**config.mk**
```make
export PLATFORM = ihp-sg13g2
export DESIGN_NAME = reorder_buffer
export DESIGN_NICKNAME = d
export VERILOG_FILES = /design/src/rtl/reorder_buffer.sv
export SDC_FILE = /design/constraint.sdc
export NUM_CORES = 1
export LEC_CHECK = 0
export BUFFER_PORTS_ARGS = -buffer_cell sg13g2_buf_2
export CAP_MARGIN = 40
export CORE_UTILIZATION = 25
export CTS_CLUSTER_DIAMETER = 150
export DETAILED_ROUTE_END_ITERATION = 7
export GPL_TIMING_DRIVEN = 0
export PLACE_DENSITY_LB_ADDON = 0.12
export SETUP_SLACK_MARGIN = 0.02
export SLEW_MARGIN = 20
export SYNTH_ARGS = -nofsm -noshare
export SYNTH_HDL_FRONTEND = slang
export SYNTH_SLANG_ARGS = --single-unit
```
**constraint.sdc**
```tcl
create_clock -name clk -period 3.65 [get_ports clk]
set_input_delay 0.1825 -clock clk [delete_from_list [all_inputs] [get_ports clk]]
set_output_delay 0.1825 -clock clk [all_outputs]
set_load 0.01 [all_outputs]
```
**src/rtl/reorder_buffer.sv**
```systemverilog
// ============================================================================
// reorder_buffer
// ----------------------------------------------------------------------------
// In-order retirement buffer sitting directly behind the rename stage.
// Renamed instructions are written at the tail (one per cycle). Writeback
// marks entries done and may flag an exception. The oldest entry retires
// in program order, and its p_old is returned to the free list. An excepting
// head does not retire. Instead the whole buffer is flushed and the rename
// stage receives the PC and rename-history pointer it needs for recovery.
//
// Ports
//   clk, rst          : rising-edge clock, synchronous active-high reset
//   alloc_*           : allocation handshake and payload from rename;
//                       alloc_rob_idx is the slot the allocating entry gets
//   wb_*              : completion from execution (index + exception flag)
//   commit_*          : head retirement (architectural map + free list)
//   flush_*           : one-cycle recovery pulse; pc/hist_ptr hold afterwards
//   count, empty      : occupancy
// ============================================================================
module reorder_buffer #(
    parameter int ROB_SIZE  = 16,
    parameter int PRN_WIDTH = 6,
    parameter int ARN_WIDTH = 5,
    parameter int PC_SIZE   = 64,
    parameter int HISTW     = 5,
    localparam int IDXW     = $clog2(ROB_SIZE),
    localparam int PTRW     = IDXW + 1,
    localparam int CNTW     = $clog2(ROB_SIZE + 1)
) (
    input  logic                 clk,
    input  logic                 rst,

    input  logic                 alloc_valid,
    output logic                 alloc_ready,
    input  logic                 alloc_writes_rd,
    input  logic [ARN_WIDTH-1:0] alloc_rd_arch,
    input  logic [PRN_WIDTH-1:0] alloc_p_new,
    input  logic [PRN_WIDTH-1:0] alloc_p_old,
    input  logic [HISTW-1:0]     alloc_hist_ptr,
    input  logic [PC_SIZE-1:0]   alloc_pc,
    output logic [IDXW-1:0]      alloc_rob_idx,

    input  logic                 wb_valid,
    input  logic [IDXW-1:0]      wb_rob_idx,
    input  logic                 wb_exception,

    output logic                 commit_valid,
    output logic                 commit_writes_rd,
    output logic [ARN_WIDTH-1:0] commit_rd_arch,
    output logic [PRN_WIDTH-1:0] commit_p_new,
    output logic [PRN_WIDTH-1:0] commit_p_old,

    output logic                 flush_valid,
    output logic [PC_SIZE-1:0]   flush_pc,
    output logic [HISTW-1:0]     flush_hist_ptr,

    output logic [CNTW-1:0]      count,
    output logic                 empty
);

    typedef enum logic {
        RUN   = 1'b0,
        FLUSH = 1'b1
    } robState_e;

    robState_e state_q, state_d;

    // Pointers carry one extra wrap bit so full and empty can be told apart.
    logic [PTRW-1:0] headPtr_q, tailPtr_q;

    logic [ROB_SIZE-1:0] valid_q;
    logic [ROB_SIZE-1:0] done_q;
    logic [ROB_SIZE-1:0] exc_q;
    logic [ROB_SIZE-1:0] writesRd_q;

    logic [PRN_WIDTH-1:0] pNew_q   [ROB_SIZE];
    logic [PRN_WIDTH-1:0] pOld_q   [ROB_SIZE];
    logic [ARN_WIDTH-1:0] rdArch_q [ROB_SIZE];
    logic [HISTW-1:0]     hist_q   [ROB_SIZE];
    logic [PC_SIZE-1:0]   pc_q     [ROB_SIZE];

    logic [PC_SIZE-1:0] flushPc_q;
    logic [HISTW-1:0]   flushHist_q;

    logic [IDXW-1:0] headIdx, tailIdx;
    logic            full;
    logic            headExcFire;
    logic            allocFire;
    logic            commitFire;

    assign headIdx = headPtr_q[IDXW-1:0];
    assign tailIdx = tailPtr_q[IDXW-1:0];
    assign full    = (headIdx == tailIdx) && (headPtr_q[IDXW] != tailPtr_q[IDXW]);
    assign empty   = (headPtr_q == tailPtr_q);
    assign count   = CNTW'(tailPtr_q - headPtr_q);

    // The head is done with an exception. Nothing retires, and the next edge flushes.
    assign headExcFire = (state_q == RUN) && valid_q[headIdx] && done_q[headIdx] && exc_q[headIdx];

    assign allocFire  = alloc_valid && alloc_ready;
    assign commitFire = commit_valid;

    assign alloc_rob_idx    = tailIdx;
    assign commit_writes_rd = writesRd_q[headIdx];
    assign commit_rd_arch   = rdArch_q[headIdx];
    assign commit_p_new     = pNew_q[headIdx];
    assign commit_p_old     = pOld_q[headIdx];
    assign flush_pc         = flushPc_q;
    assign flush_hist_ptr   = flushHist_q;

    // State register. FLUSH always lasts exactly one cycle.
    always_ff @(posedge clk) begin
        if (rst) begin
            state_q <= RUN;
        end else begin
            state_q <= state_d;
        end
    end

    // Next state and handshake outputs. Allocation is held off while full, while
    // an exception is waiting at the head, and during the flush cycle. It has no
    // same-cycle bypass from a commit. Commit is gated by reset so that nothing
    // is pushed to the free list during a reset cycle.
    always_comb begin
        state_d      = state_q;
        alloc_ready  = 1'b0;
        commit_valid = 1'b0;
        flush_valid  = 1'b0;
        case (state_q)
            RUN: begin
                alloc_ready  = !rst && !full && !headExcFire;
                commit_valid = !rst && valid_q[headIdx] && done_q[headIdx] && !exc_q[headIdx];
                if (headExcFire) begin
                    state_d = FLUSH;
                end
            end
            FLUSH: begin
                flush_valid = 1'b1;
                state_d     = RUN;
            end
            default: begin
                state_d = RUN;
            end
        endcase
    end

    // Control state: pointers, status bits and captured flush info. A flush
    // wins over writeback, commit and allocation in the same cycle. Writeback
    // only lands on live entries, so late completions after a flush are dropped.
    // An allocated tail slot is never live, and a commit clears the head
    // while a duplicate writeback may touch it. Neither case collides.
    always_ff @(posedge clk) begin
        if (rst) begin
            headPtr_q   <= '0;
            tailPtr_q   <= '0;
            valid_q     <= '0;
            done_q      <= '0;
            exc_q       <= '0;
            flushPc_q   <= '0;
            flushHist_q <= '0;
        end else if (headExcFire) begin
            flushPc_q   <= pc_q[headIdx];
            flushHist_q <= hist_q[headIdx];
            headPtr_q   <= '0;
            tailPtr_q   <= '0;
            valid_q     <= '0;
            done_q      <= '0;
            exc_q       <= '0;
        end else begin
            if (wb_valid && valid_q[wb_rob_idx]) begin
                done_q[wb_rob_idx] <= 1'b1;
                exc_q[wb_rob_idx]  <= wb_exception;
            end
            if (commitFire) begin
                valid_q[headIdx] <= 1'b0;
                headPtr_q        <= headPtr_q + 1'b1;
            end
            if (allocFire) begin
                valid_q[tailIdx] <= 1'b1;
                done_q[tailIdx]  <= 1'b0;
                exc_q[tailIdx]   <= 1'b0;
                tailPtr_q        <= tailPtr_q + 1'b1;
            end
        end
    end

    // Payload storage. It needs no reset because the valid bits qualify every read.
    always_ff @(posedge clk) begin
        if (allocFire) begin
            writesRd_q[tailIdx] <= alloc_writes_rd;
            pNew_q[tailIdx]     <= alloc_p_new;
            pOld_q[tailIdx]     <= alloc_p_old;
            rdArch_q[tailIdx]   <= alloc_rd_arch;
            hist_q[tailIdx]     <= alloc_hist_ptr;
            pc_q[tailIdx]       <= alloc_pc;
        end
    end

endmodule

```
* Word level (Yosys, flattened, before mapping)
Memories as Yosys holds them, arrays and structs flattened. A register that Yosys moved wholly into a read port is not among the register bits.
Index checks and enable logic that the tools add are counted.
** Word-level totals
- Register bits after elaboration :: 75
- Bits in writable memories :: 1376
- Memories :: 5
** Operators by class
- $add $sub $neg :: 3
- Order comparisons :: 6
- Eq/ne operators :: 3
- Multiplexer cells :: 43
- Bitwise operators :: 8
- Reduce and logical (&&, ||, !) cells :: 19
** Memories
- pc_q :: depth 16, width 64, rd ports 1, clocked after memory_dff 1, wr ports 1, RTL line 80 : logic [PC_SIZE-1:0] pc_q [ROB_SIZE];
- pNew_q :: depth 16, width 6, rd ports 1, clocked after memory_dff 1, wr ports 1, RTL line 76 : logic [PRN_WIDTH-1:0] pNew_q [ROB_SIZE];
- pOld_q :: depth 16, width 6, rd ports 1, clocked after memory_dff 1, wr ports 1, RTL line 77 : logic [PRN_WIDTH-1:0] pOld_q [ROB_SIZE];
- hist_q :: depth 16, width 5, rd ports 1, clocked after memory_dff 1, wr ports 1, RTL line 79 : logic [HISTW-1:0] hist_q [ROB_SIZE];
- rdArch_q :: depth 16, width 5, rd ports 1, clocked after memory_dff 1, wr ports 1, RTL line 78 : logic [ARN_WIDTH-1:0] rdArch_q [ROB_SIZE];
** Operators with widths (count)
- 2-to-1 mux 16 bit :: 12
- bitwise AND 16 bit :: 3
- bitwise mux 16 bit :: 2
- inverter 16 bit :: 2
- OR 16 bit :: 2
- 2-to-1 mux 4 bit :: 6
- binary-select mux 1 bit (select 4 bit) :: 5
- less-than comparator 4 x 5 -> 1 bit, second input constant :: 3
- logical AND 1 bit :: 14
- 2-to-1 mux 1 bit :: 14
- demux 1 bit (select 4 bit) :: 3
- greater-or-equal comparator 4 x 1 -> 1 bit, second input constant :: 3
- adder 5 x 1 -> 5 bit, second input constant :: 2
- equality test 5 bit :: 1
- subtractor 5 bit :: 1
- equality test 4 bit :: 1
- zero test 1 bit :: 4
- case mux 1 bit (2 select lines) :: 1
- OR reduction 2 bit :: 1
- != test 1 bit :: 1
- inverter 1 bit :: 1

* Depth between registers and ports, before layout
Gate-level depths: netlist of run 1.
- Word-level depth :: 11
- Depth in mapped cells :: 14
- Depth with buffers taken out :: 6

* Worst setup path after synthesis of run 1
Ideal clock, no wire load.
- Path type :: reg2reg
- Start :: register headPtr_q[1]
- End :: memory pNew_q[8][0]
- Setup time :: 0.122 ns
- Arrival :: 1.592 ns
- Data required time :: 3.528 ns
- Setup slack :: 1.936 ns
- Stages on the path, launching flop included :: 14
- Path buffers :: 7
- Cell sequence :: dfrbpq_1 > buf_16 > mux4_1 > mux2_1 > mux2_1 > buf_4 > nor2b_2 > buf_8 > buf_8 > a21oi_2 > buf_8 > buf_8 > buf_8 > mux2_1
** On the way
- Word-level cells in the longest chain between the ends :: 11
** Ends and longest elaborated chain
- start, declared :: RTL line 69 : logic [PTRW-1:0] headPtr_q, tailPtr_q;
- start signal, assigned :: RTL line 176 : headPtr_q <= headPtr_q + 1'b1;
- binary-select mux 1 bit (select 4 bit) :: RTL line 98 : assign headExcFire = (state_q == RUN) && valid_q[headIdx] && done_q[headIdx] && exc_q[headIdx];
- 2-to-1 mux 1 bit (not written as such) :: RTL line 98
- logical AND 1 bit (3 in series) :: RTL line 98
- zero test 1 bit :: RTL line 131 : alloc_ready = !rst && !full && !headExcFire;
- logical AND 1 bit (*) :: RTL line 131
- 2-to-1 mux 1 bit (*) :: RTL line 129 : case (state_q)
- logical AND 1 bit (*) :: RTL line 100 : assign allocFire = alloc_valid && alloc_ready;
- 2-to-1 mux 1 bit (*) :: RTL line 189 : if (allocFire) begin
- 2-to-1 mux 1 bit (not written as such) (*) :: RTL line 191 : pNew_q[tailIdx] <= alloc_p_new;
- end, declared :: RTL line 76
Every way passes the cells marked *; elsewhere a longest branch is shown, timed or not. The select of a mux whose other input is x is not followed.

* Worst setup path after layout of run 1
- Start :: register headPtr_q[1]
- End :: memory pNew_q[1][0]
Same word-level chain as after synthesis.

==> metrics, run 1 <==
P per Cell Area 260 mW/mm^2; post-synth top area cell dfrbpq_1; Hold Path Stages 5; H-Tree Depth 5; Core Rows 189; root buf cell buf_16; detailed-router iteration count before antenna repair 4; CP max stage cell buf_1; chip height 751 um; library cells used by synthesis 34; final WL 341000 um; cell family with most CP delay buffers and inverters; largest net degree at the start of global routing 9; Clock Tree Buf Depth 4; slew margin rel. 74.2%; flop2flop setup slack 0.28 ns; post-synthesis sequential area ratio 58.3%; number of global-route vias before repair 45700; clock sinks 1524; Final Hold Viols 0; post-route cell area 0.155 mm^2; flops & latches, synth 1524; worst-path fanout max 8; Die W 751 um; clk_skew 0.0127 ns; Post-DP Area 0.143 mm^2; Num CTS Buffers 232; initial antenna violation count 28; Clock Latency Late Sink 0.43 ns; DR WL/cell 50.6 um; Post-synth top cells dfrbpq_1, mux2_1, mux4_1; share of cells above drive strength 1 9.03%; failing checks fanout limit; CP Capture Type register; outcome complete, but fails checks; DP Wirelength 263000 um; max_cap viols 0; Metal3 WL 161000 um; Area contributors post-synth dfrbpq_1, mux2_1, mux4_1, buf_1, buf_8; Mapped Area 0.128 mm^2; count of pins over their slew limit 0; clk slew on worst S/H paths 0.03 ns; hold_sp wb_rob_idx[2]; Tapcell Cnt 0; Metal4 wire len 2540 um; Yosys top cell area share 58.3%; GPL Wtd Cong 0.452; WS Path Type register to register; vias per std cell 6.06; I/O Buffers 103; fin nets 6817; GRT Overall Usage 7.61%; pins over their fanout limit 1; Initial Util 25.1%; RSZ-0062 raised after global routing false; Syn Inst Count 4389; Remaining Overflow, GRT 0; first-pass GRT wire length 460000 um; final critical-path share of the clock period 92.3%; post-synthesis to final-layout area growth 21.1%; reg2reg end pNew_q[1][0]$_DFFE_PP_; leakage power 23200 nW; Final min period 3.37 ns; WL Metal2 178000 um; Synth Area per Inst 29.2 um^2; most common cell in the netlist dfrbpq_1; CP startpoint kind register; Post-Place Cells 6401; final non-filler cell total 6731; Ports 196; Largest stage delay, worst path 0.38 ns; Die ar. 0.564 mm^2; Setup Viol. Count Final 0; most frequent CP cell buf_8; Finished Core Util 30.4%; Worst Tran Pin Value 0.646 ns; Main synth FF type dfrbpq_1; # DRC 0; # Post-CTS Setup Buffers 0; Endpoint, Worst Hold done_q[12]$_SDFF_PP0_; Synth Warn # 1; crit path DAT 3.67 ns; Bufs and invs on worst path 12; Max Fclk 297 MHz; worst r2r src headPtr_q[1]$_SDFFE_PP0P_; antenna viol nets, final 0; Core ar. 0.511 mm^2; reg2reg path depth 18; via count 40800; final hold slack 0.231 ns; DR iter-0 viols 1615; Worst Path Required 3.95 ns; CTS tree done; maximum VDD drop 6.95 mV; CP Cell Sequence buf_16, buf_2, buf_8, buf_1, nand3b_1, nand4_1, and4_1, a21o_1, buf_4, buf_8, buf_1, a21oi_2, buf_8, buf_8, buf_1, buf_8, buf_1, mux2_1; worst hold path type input pin to register
==> timing repair <==
| action | CTS | global route |
|---|---|---|
| setup endpoints to repair | 165 | 68 |
| endpoints found under the hold margin | 590 | 0 |
| pin swaps | 0 | 2 |
| hold buffers | 90 | 0 |
| resized for setup | 19 | 8 |
==> layout make-up <==
class                   count  area (um^2)
diodes                      9         49.0
multi-input cells        2321        47200
fillers                 32400       356000
plain buffers             533         6160
clock inverters             1         5.44
flip-flops and latches   1524        74700
repair buffers            575         5360
inverters                  10         58.1
clock buffers             234        10600
tie cells                1524        11100
==> metrics by stage <==
step / total power [mW] / setup slack (ns) / TNS, ns
6_report: 40.4 / 0.281 / 0
5_1_grt: 41.4 / 0.0221 / 0
4_1_cts: 40.6 / 0.0471 / 0
3_5_place_dp: 25.8 / -0.622 / -46.46
3_3_place_gp: 25.8 / 0.949 / 0
2_1_floorplan: 25.3 / 1.94 / 0
==> logic make-up (layout without fill, tap and decap cells) <==
| family | after synthesis | in the layout | synth area share [%] |
|---|---|---|---|
| mux | 1863 | 1863 | 33.4 |
| buf+inv | 543 | 1353 | 4.85 |
| other cells | 1 | 1533 | 0.00567 |
| simple gates | 209 | 209 | 1.57 |
| xor+xnor | 13 | 13 | 0.147 |
| compound gates | 236 | 236 | 1.80 |
| flops | 1524 | 1524 | 58.3 |
==> worst max-delay path by stage <==
stage / start / end / slack (ns) / cells past startpoint
after CTS: headPtr_q[1]$_SDFFE_PP0P_ / pNew_q[8][2]$_DFFE_PP_ / 0.05 / 18
after floorplan: headPtr_q[1]$_SDFFE_PP0P_ / pNew_q[8][0]$_DFFE_PP_ / 1.94 / 13
after global placement: headPtr_q[0]$_SDFFE_PP0P_ / flush_pc[63]$_SDFFE_PP0P_ / 0.95 / 8
final: headPtr_q[1]$_SDFFE_PP0P_ / pNew_q[1][0]$_DFFE_PP_ / 0.28 / 18
after detailed placement: headPtr_q[1]$_SDFFE_PP0P_ / pNew_q[8][2]$_DFFE_PP_ / -0.62 / 18
after global routing: headPtr_q[3]$_SDFFE_PP0P_ / pNew_q[4][4]$_DFFE_PP_ / 0.02 / 16
==> cells in the final DEF (no fill, tap or decap), types with 2 or more instances in the layout <==
cell type / n
mux4_1: 447
nand3b_1: 4
a21oi_2: 17
nand3_1: 77
inv_2: 2
antennanp: 9
buf_16: 238
buf_4: 106
buf_1: 666
nor2b_1: 7
a21o_1: 19
o21ai_1: 87
and3_1: 17
dlygate4sd3_1: 90
mux2_1: 1416
and4_1: 6
nor3_1: 16
a21oi_1: 112
inv_1: 9
tiehi: 1524
nand4_1: 25
nor2_1: 14
and2_1: 8
xor2_1: 5
xnor2_1: 8
buf_2: 154
buf_8: 88
or4_1: 2
dfrbpq_1: 1524
nand2_1: 23
nand2b_1: 6
==> worst reg2reg max path, delay by kind of cell, from the launching register on <==
| family | cells | stage delay (ns) |
|---|---|---|
| AO/OA/AOI/OAI | 2 | 0.24 |
| buffers and inverters | 12 | 2.12 |
| flip-flops | 1 | 0.21 |
| multiplexers | 1 | 0.24 |
| AND/OR/NAND/NOR | 3 | 0.45 |
==> state kept, by name, indices dropped and copies added, names as in the netlist, named ones only <==
signal,flops
pc_q,1024
pNew_q,96
pOld_q,96
hist_q,80
rdArch_q,80
flush_pc,64
done_q,16
exc_q,16
valid_q,16
writesRd_q,16
flush_hist_ptr,5
headPtr_q,5
tailPtr_q,5
state_q,1
==> layer usage <==
metal | global-route usage (%) | part of all wire [%]
Metal5 | 0 | 0.045
Metal4 | 0.0489 | 0.74
Metal3 | 13.1 | 47
Metal2 | 17.6 | 52
==> report_power, final <==
group / total [mW] / internal, mW / switching, mW
clock: 14.7 / 9.31 / 5.35
combinational: 1.72 / 0.932 / 0.786
sequential: 24.0 / 23.7 / 0.278
total: 40.4 / 34.0 / 6.41
Note: power is estimated with default switching activity, not from simulation.
==> inputs of run 2 (changes only) <==
--- a/config.mk
+++ b/config.mk
@@ -5,11 +5,11 @@
 export SDC_FILE = /design/constraint.sdc
 export NUM_CORES = 1
 export LEC_CHECK = 0
-export BUFFER_PORTS_ARGS = -buffer_cell sg13g2_buf_2
-export CAP_MARGIN = 40
+export CAP_MARGIN = 20
 export CORE_UTILIZATION = 25
 export CTS_CLUSTER_DIAMETER = 150
 export DETAILED_ROUTE_END_ITERATION = 7
+export DONT_BUFFER_PORTS = 1
 export GPL_TIMING_DRIVEN = 0
 export PLACE_DENSITY_LB_ADDON = 0.12
 export SETUP_SLACK_MARGIN = 0.02
==> metrics, run 2 (same netlist as run 1, synthesis figures left out) <==
most frequent cells in the layout dfrbpq_1, tiehi, mux2_1; Register Area 0.0747 mm^2; # fillers 32400; final WL 342000 um; cell family with most CP delay buffers and inverters; Final Hold Viols 0; largest net degree at the start of global routing 9; via count 40600; detailed-router iteration count before antenna repair 5; Setup Viol. Count Final 0; Largest register FFs 1024; DR WL/cell 51.5 um; leakage power 23300 nW; DP Wirelength 262000 um; Ports 196; vias per std cell 6.13; Final min period 3.34 ns; Die W 751 um; fin nets 6716; H-Tree Depth 5; CP Cell Sequence buf_16, buf_2, buf_8, buf_1, nand3b_1, nand4_1, and4_1, a21o_1, buf_4, buf_8, buf_1, a21oi_2, buf_8, buf_8, buf_1, buf_8, buf_1, mux2_1; Bufs and invs on worst path 12; CP max stage cell buf_1; CP Capture Type register; WS Path Type register to register; Core Rows 189; CP startpoint kind register; cell internal pwr 33.9 mW; sequential power share 59.5%; Worst Path Required 3.95 ns; multi-input logic area 0.0472 mm^2; count of pins over their slew limit 0; Clock Tree Buf Depth 4; I/O Buffers 0; Largest stage delay, worst path 0.35 ns; post-route cell area 0.154 mm^2; final critical-path share of the clock period 91.6%; Tapcell Cnt 0; worst-path fanout max 8; initial antenna violation count 32; Comb pwr share 4.2%; Die ar. 0.564 mm^2; pins over their fanout limit 1; Initial Util 25.1%; crit path DAT 3.64 ns; Max Fclk 299 MHz; Core ar. 0.511 mm^2; P per Cell Area 262 mW/mm^2; Sw Share 15.9%; worst hold path type input pin to register; Post-DP Area 0.142 mm^2; # DRC 0; # Post-CTS Setup Buffers 0; first-pass GRT wire length 459000 um; DR iter-0 viols 1660; share of cells above drive strength 1 7.69%; most frequent CP cell buf_8; antenna viol nets, final 0; Total Power 40.4 mW; NetSw 6.42 mW; maximum VDD drop 6.06 mV; slew margin rel. 74.6%; outcome complete, but fails checks; Worst Tran Pin Value 0.636 ns; Top reg by flops pc_q; root buf cell buf_16; share of power burned in the clock network 36.4%; setup TNS 0 ns; GRT Overall Usage 7.62%; post-synthesis to final-layout area growth 20.4%; Clock Latency Late Sink 0.43 ns; max_cap viols 0; CTS tree done; clk slew on worst S/H paths 0.03 ns; failing checks fanout limit; clk_skew 0.0104 ns; clock sinks 1524; GPL Wtd Cong 0.451; Remaining Overflow, GRT 0; number of global-route vias before repair 45200; biggest regs pc_q: 1024 flops, pNew_q: 96 flops, pOld_q: 96 flops; chip height 751 um; Num CTS Buffers 232; RSZ-0062 raised after global routing false
## run 2: routing by layer
layer / part of all wire [%] / up-vias / wire length [um] / GRT usage [%]
Metal5: 0.032 / - / 111 / 0
Metal2: 52 / 19300 / 179000 / 17.7
Metal4: 0.73 / 14 / 2500 / 0.0108
Metal3: 47 / 304 / 160000 / 13.1
Metal1: - / 21000 / - / -
## run 2: layout make-up
class                   instances  area share, %
diodes                          8         0.0282
plain buffers                 533           3.99
clock buffers                 233           6.85
clock inverters                 3         0.0118
inverters                      10         0.0377
multi-input cells            2321           30.6
flip-flops and latches       1524           48.4
tie cells                    1524           7.17
repair buffers                474           2.86
## run 2: final timing paths
| check | slack (ns) | from | depth (start not counted) | end |
|---|---|---|---|---|
| worst max-delay path | 0.31 | headPtr_q[1]$_SDFFE_PP0P_ | 18 | pNew_q[2][4]$_DFFE_PP_ |
| worst min-delay path | 0.18 | wb_rob_idx[3] | 5 | done_q[2]$_SDFF_PP0_ |
| worst max register to register | 0.31 | headPtr_q[1]$_SDFFE_PP0P_ | 18 | pNew_q[2][4]$_DFFE_PP_ |
| worst min register to register | 0.28 | done_q[11]$_SDFF_PP0_ | 2 | done_q[11]$_SDFF_PP0_ |
## run 2: power by group through the flow
stage	Clock [mW]	Combinational (mW)	Sequential (mW)
2_1_floorplan	0	1.22	24.1
3_3_place_gp	0	1.57	24.2
3_5_place_dp	0	1.62	24.2
4_1_cts	14.8	1.72	24.0
5_1_grt	15.5	1.88	24.1
6_report	14.7	1.69	24.0
## run 2: metrics by stage
stage | setup WS (ns) | hold slack [ns] | util [%] | instances
6_report | 0.306 | 0.178 | 30.2 | 6630
5_1_grt | 0.0343 | 0.0675 | 30.2 | 6624
4_1_cts | 0.0230 | 0.000163 | 30.2 | 6622
3_5_place_dp | -0.645 | 0.280 | 27.8 | 6291
3_3_place_gp | 0.947 | 0.277 | 27.2 | 5912
2_1_floorplan | 1.94 | 0.264 | - | 5912
## run 2: repair_timing
| item | in CTS | in global routing |
|---|---|---|
| endpoints found under the setup margin | 184 | 81 |
| pin swaps | 1 | 1 |
| hold buffers | 95 | 0 |
| hold endpoints to repair | 626 | 0 |
| resized for setup | 31 | 12 |
## run 2: worst register-to-register path, stage by stage, from the launching register on
cell	delay, ns
dfrbpq_1	0.21
buf_16	0.09
buf_2	0.22
buf_8	0.14
buf_1	0.15
nand3b_1	0.11
nand4_1	0.17
and4_1	0.17
a21o_1	0.13
buf_4	0.10
buf_8	0.08
buf_1	0.19
a21oi_2	0.11
buf_8	0.16
buf_8	0.12
buf_1	0.35
buf_8	0.19
buf_1	0.31
mux2_1	0.25
==> inputs of run 3 (changes only) <==
--- a/config.mk
+++ b/config.mk
@@ -12,6 +12,7 @@
 export DONT_BUFFER_PORTS = 1
 export GPL_TIMING_DRIVEN = 0
 export PLACE_DENSITY_LB_ADDON = 0.12
+export RECOVER_POWER = 100
 export SETUP_SLACK_MARGIN = 0.02
 export SLEW_MARGIN = 20
 export SYNTH_ARGS = -nofsm -noshare
==> metrics, run 3 (same netlist as run 1, synthesis figures left out) <==
DR iter-0 viols 1538; pins over their fanout limit 2; CP max stage cell buf_1; leakage power 23300 nW; worst-path fanout max 8; WS Path Type register to register; number of global-route vias before repair 45200; biggest regs pc_q: 1024 flops, pNew_q: 96 flops, pOld_q: 96 flops; Final Hold Viols 0; first-pass GRT wire length 459000 um; largest net degree at the start of global routing 9; crit path DAT 3.66 ns; # Post-CTS Setup Buffers 0; Die ar. 0.564 mm^2; Worst Path Required 3.95 ns; Die W 751 um; slew margin rel. 74.7%; Worst Tran Pin Value 0.635 ns; # DRC 0; cell internal pwr 33.9 mW; final WL 342000 um; GPL Wtd Cong 0.451; Top reg by flops pc_q; CP Capture Type register; Remaining Overflow, GRT 0; Total Power 40.4 mW; failing checks fanout limit; Clock Tree Buf Depth 4; P per Cell Area 264 mW/mm^2; clock sinks 1524; vias per std cell 6.13; most frequent cells in the layout dfrbpq_1, tiehi, mux2_1; count of pins over their slew limit 0; fin nets 6716; most frequent CP cell buf_1; post-synthesis to final-layout area growth 19.4%; outcome complete, but fails checks; max_cap viols 0; DP Wirelength 262000 um; post-route cell area 0.153 mm^2; via count 40600; Core Rows 189; Clock Latency Late Sink 0.43 ns; CTS tree done; Finished Core Util 29.9%; worst hold path type input pin to register; share of power burned in the clock network 36.3%; GRT Overall Usage 7.62%; Tapcell Cnt 0; Max Fclk 298 MHz; Sw Share 15.9%; maximum VDD drop 6.05 mV; Setup Viol. Count Final 0; I/O Buffers 0; root buf cell buf_16; Ports 196; setup TNS 0 ns; Final min period 3.36 ns; DR WL/cell 51.5 um; CP Cell Sequence buf_8, buf_16, buf_1, xnor2_1, and4_1, a21oi_2, buf_8, buf_1, nand4_1, a21oi_1, buf_8, buf_8, buf_1, buf_1, buf_1, mux2_1; clk_skew 0.0101 ns; share of cells above drive strength 1 5.48%; RSZ-0062 raised after global routing false; sequential power share 59.5%; clk slew on worst S/H paths 0.03 ns; antenna viol nets, final 0; setup ws final 0.289 ns; worst slack, placed -0.645 ns; initial antenna violation count 39; final critical-path share of the clock period 92.1%; Bufs and invs on worst path 10; detailed-router iteration count before antenna repair 5; Post-DP Area 0.142 mm^2; Comb pwr share 4.2%; cell family with most CP delay buffers and inverters; Largest stage delay, worst path 0.39 ns; Initial Util 25.1%; Num CTS Buffers 232; CP startpoint kind register; Core ar. 0.511 mm^2; Largest register FFs 1024; H-Tree Depth 5; chip height 751 um; NetSw 6.40 mW
-- run 3: power groups by stage --
stage / logic [mW] / registers, mW / clock network [mW]
2_1_floorplan: 1.22 / 24.1 / 0
3_3_place_gp: 1.57 / 24.2 / 0
3_5_place_dp: 1.62 / 24.2 / 0
4_1_cts: 1.72 / 24.0 / 14.8
5_1_grt: 1.87 / 24.1 / 15.5
6_report: 1.68 / 24.0 / 14.7
-- run 3: path summary, 6_finish.rpt --
check,startpoint,endpoint,slack [ns],cells past startpoint
worst max-delay path,headPtr_q[3]$_SDFFE_PP0P_,pNew_q[3][4]$_DFFE_PP_,0.29,16
worst min-delay path,wb_rob_idx[3],done_q[2]$_SDFF_PP0_,0.18,5
worst max register to register,headPtr_q[3]$_SDFFE_PP0P_,pNew_q[3][4]$_DFFE_PP_,0.29,16
worst min register to register,done_q[11]$_SDFF_PP0_,done_q[11]$_SDFF_PP0_,0.29,2
-- run 3: worst min-delay path, stage by stage --
cell and delay, ns:
inv_1 0.03, and4_1 0.08, buf_1 0.14, a21oi_1 0.11, nor3_1 0.03
-- run 3: per-layer routing --
layer / track usage (%) / vias to the layer above / wire, um / part of all wire, %
Metal1: - / 21000 / - / -
Metal2: 17.7 / 19300 / 178000 / 52
Metal3: 13.1 / 382 / 161000 / 47
Metal4: 0.0108 / 22 / 3170 / 0.93
Metal5: 0 / - / 177 / 0.052
-- run 3: per-stage QoR --
stage          hold WS [ns]  instances
2_1_floorplan         0.264       5912
3_3_place_gp          0.277       5912
3_5_place_dp          0.280       6291
4_1_cts            0.000163       6622
5_1_grt              0.0675       6624
6_report              0.183       6631
-- run 3: final cells by class --
cell class | instances | area, um^2
fillers | 32500 | 358000
flip-flops and latches | 1524 | 74700
tie cells | 1524 | 11100
diodes | 9 | 49.0
plain buffers | 533 | 5020
clock inverters | 3 | 18.1
inverters | 10 | 58.1
repair buffers | 474 | 4410
clock buffers | 233 | 10600
multi-input cells | 2321 | 47100
-- run 3: timing repair --
| action | in CTS | in global routing |
|---|---|---|
| setup endpoints to repair | 184 | 81 |
| pin swaps | 1 | 1 |
| endpoints found under the hold margin | 626 | 0 |
| hold buffers | 95 | 0 |
| resized for setup | 31 | 12 |
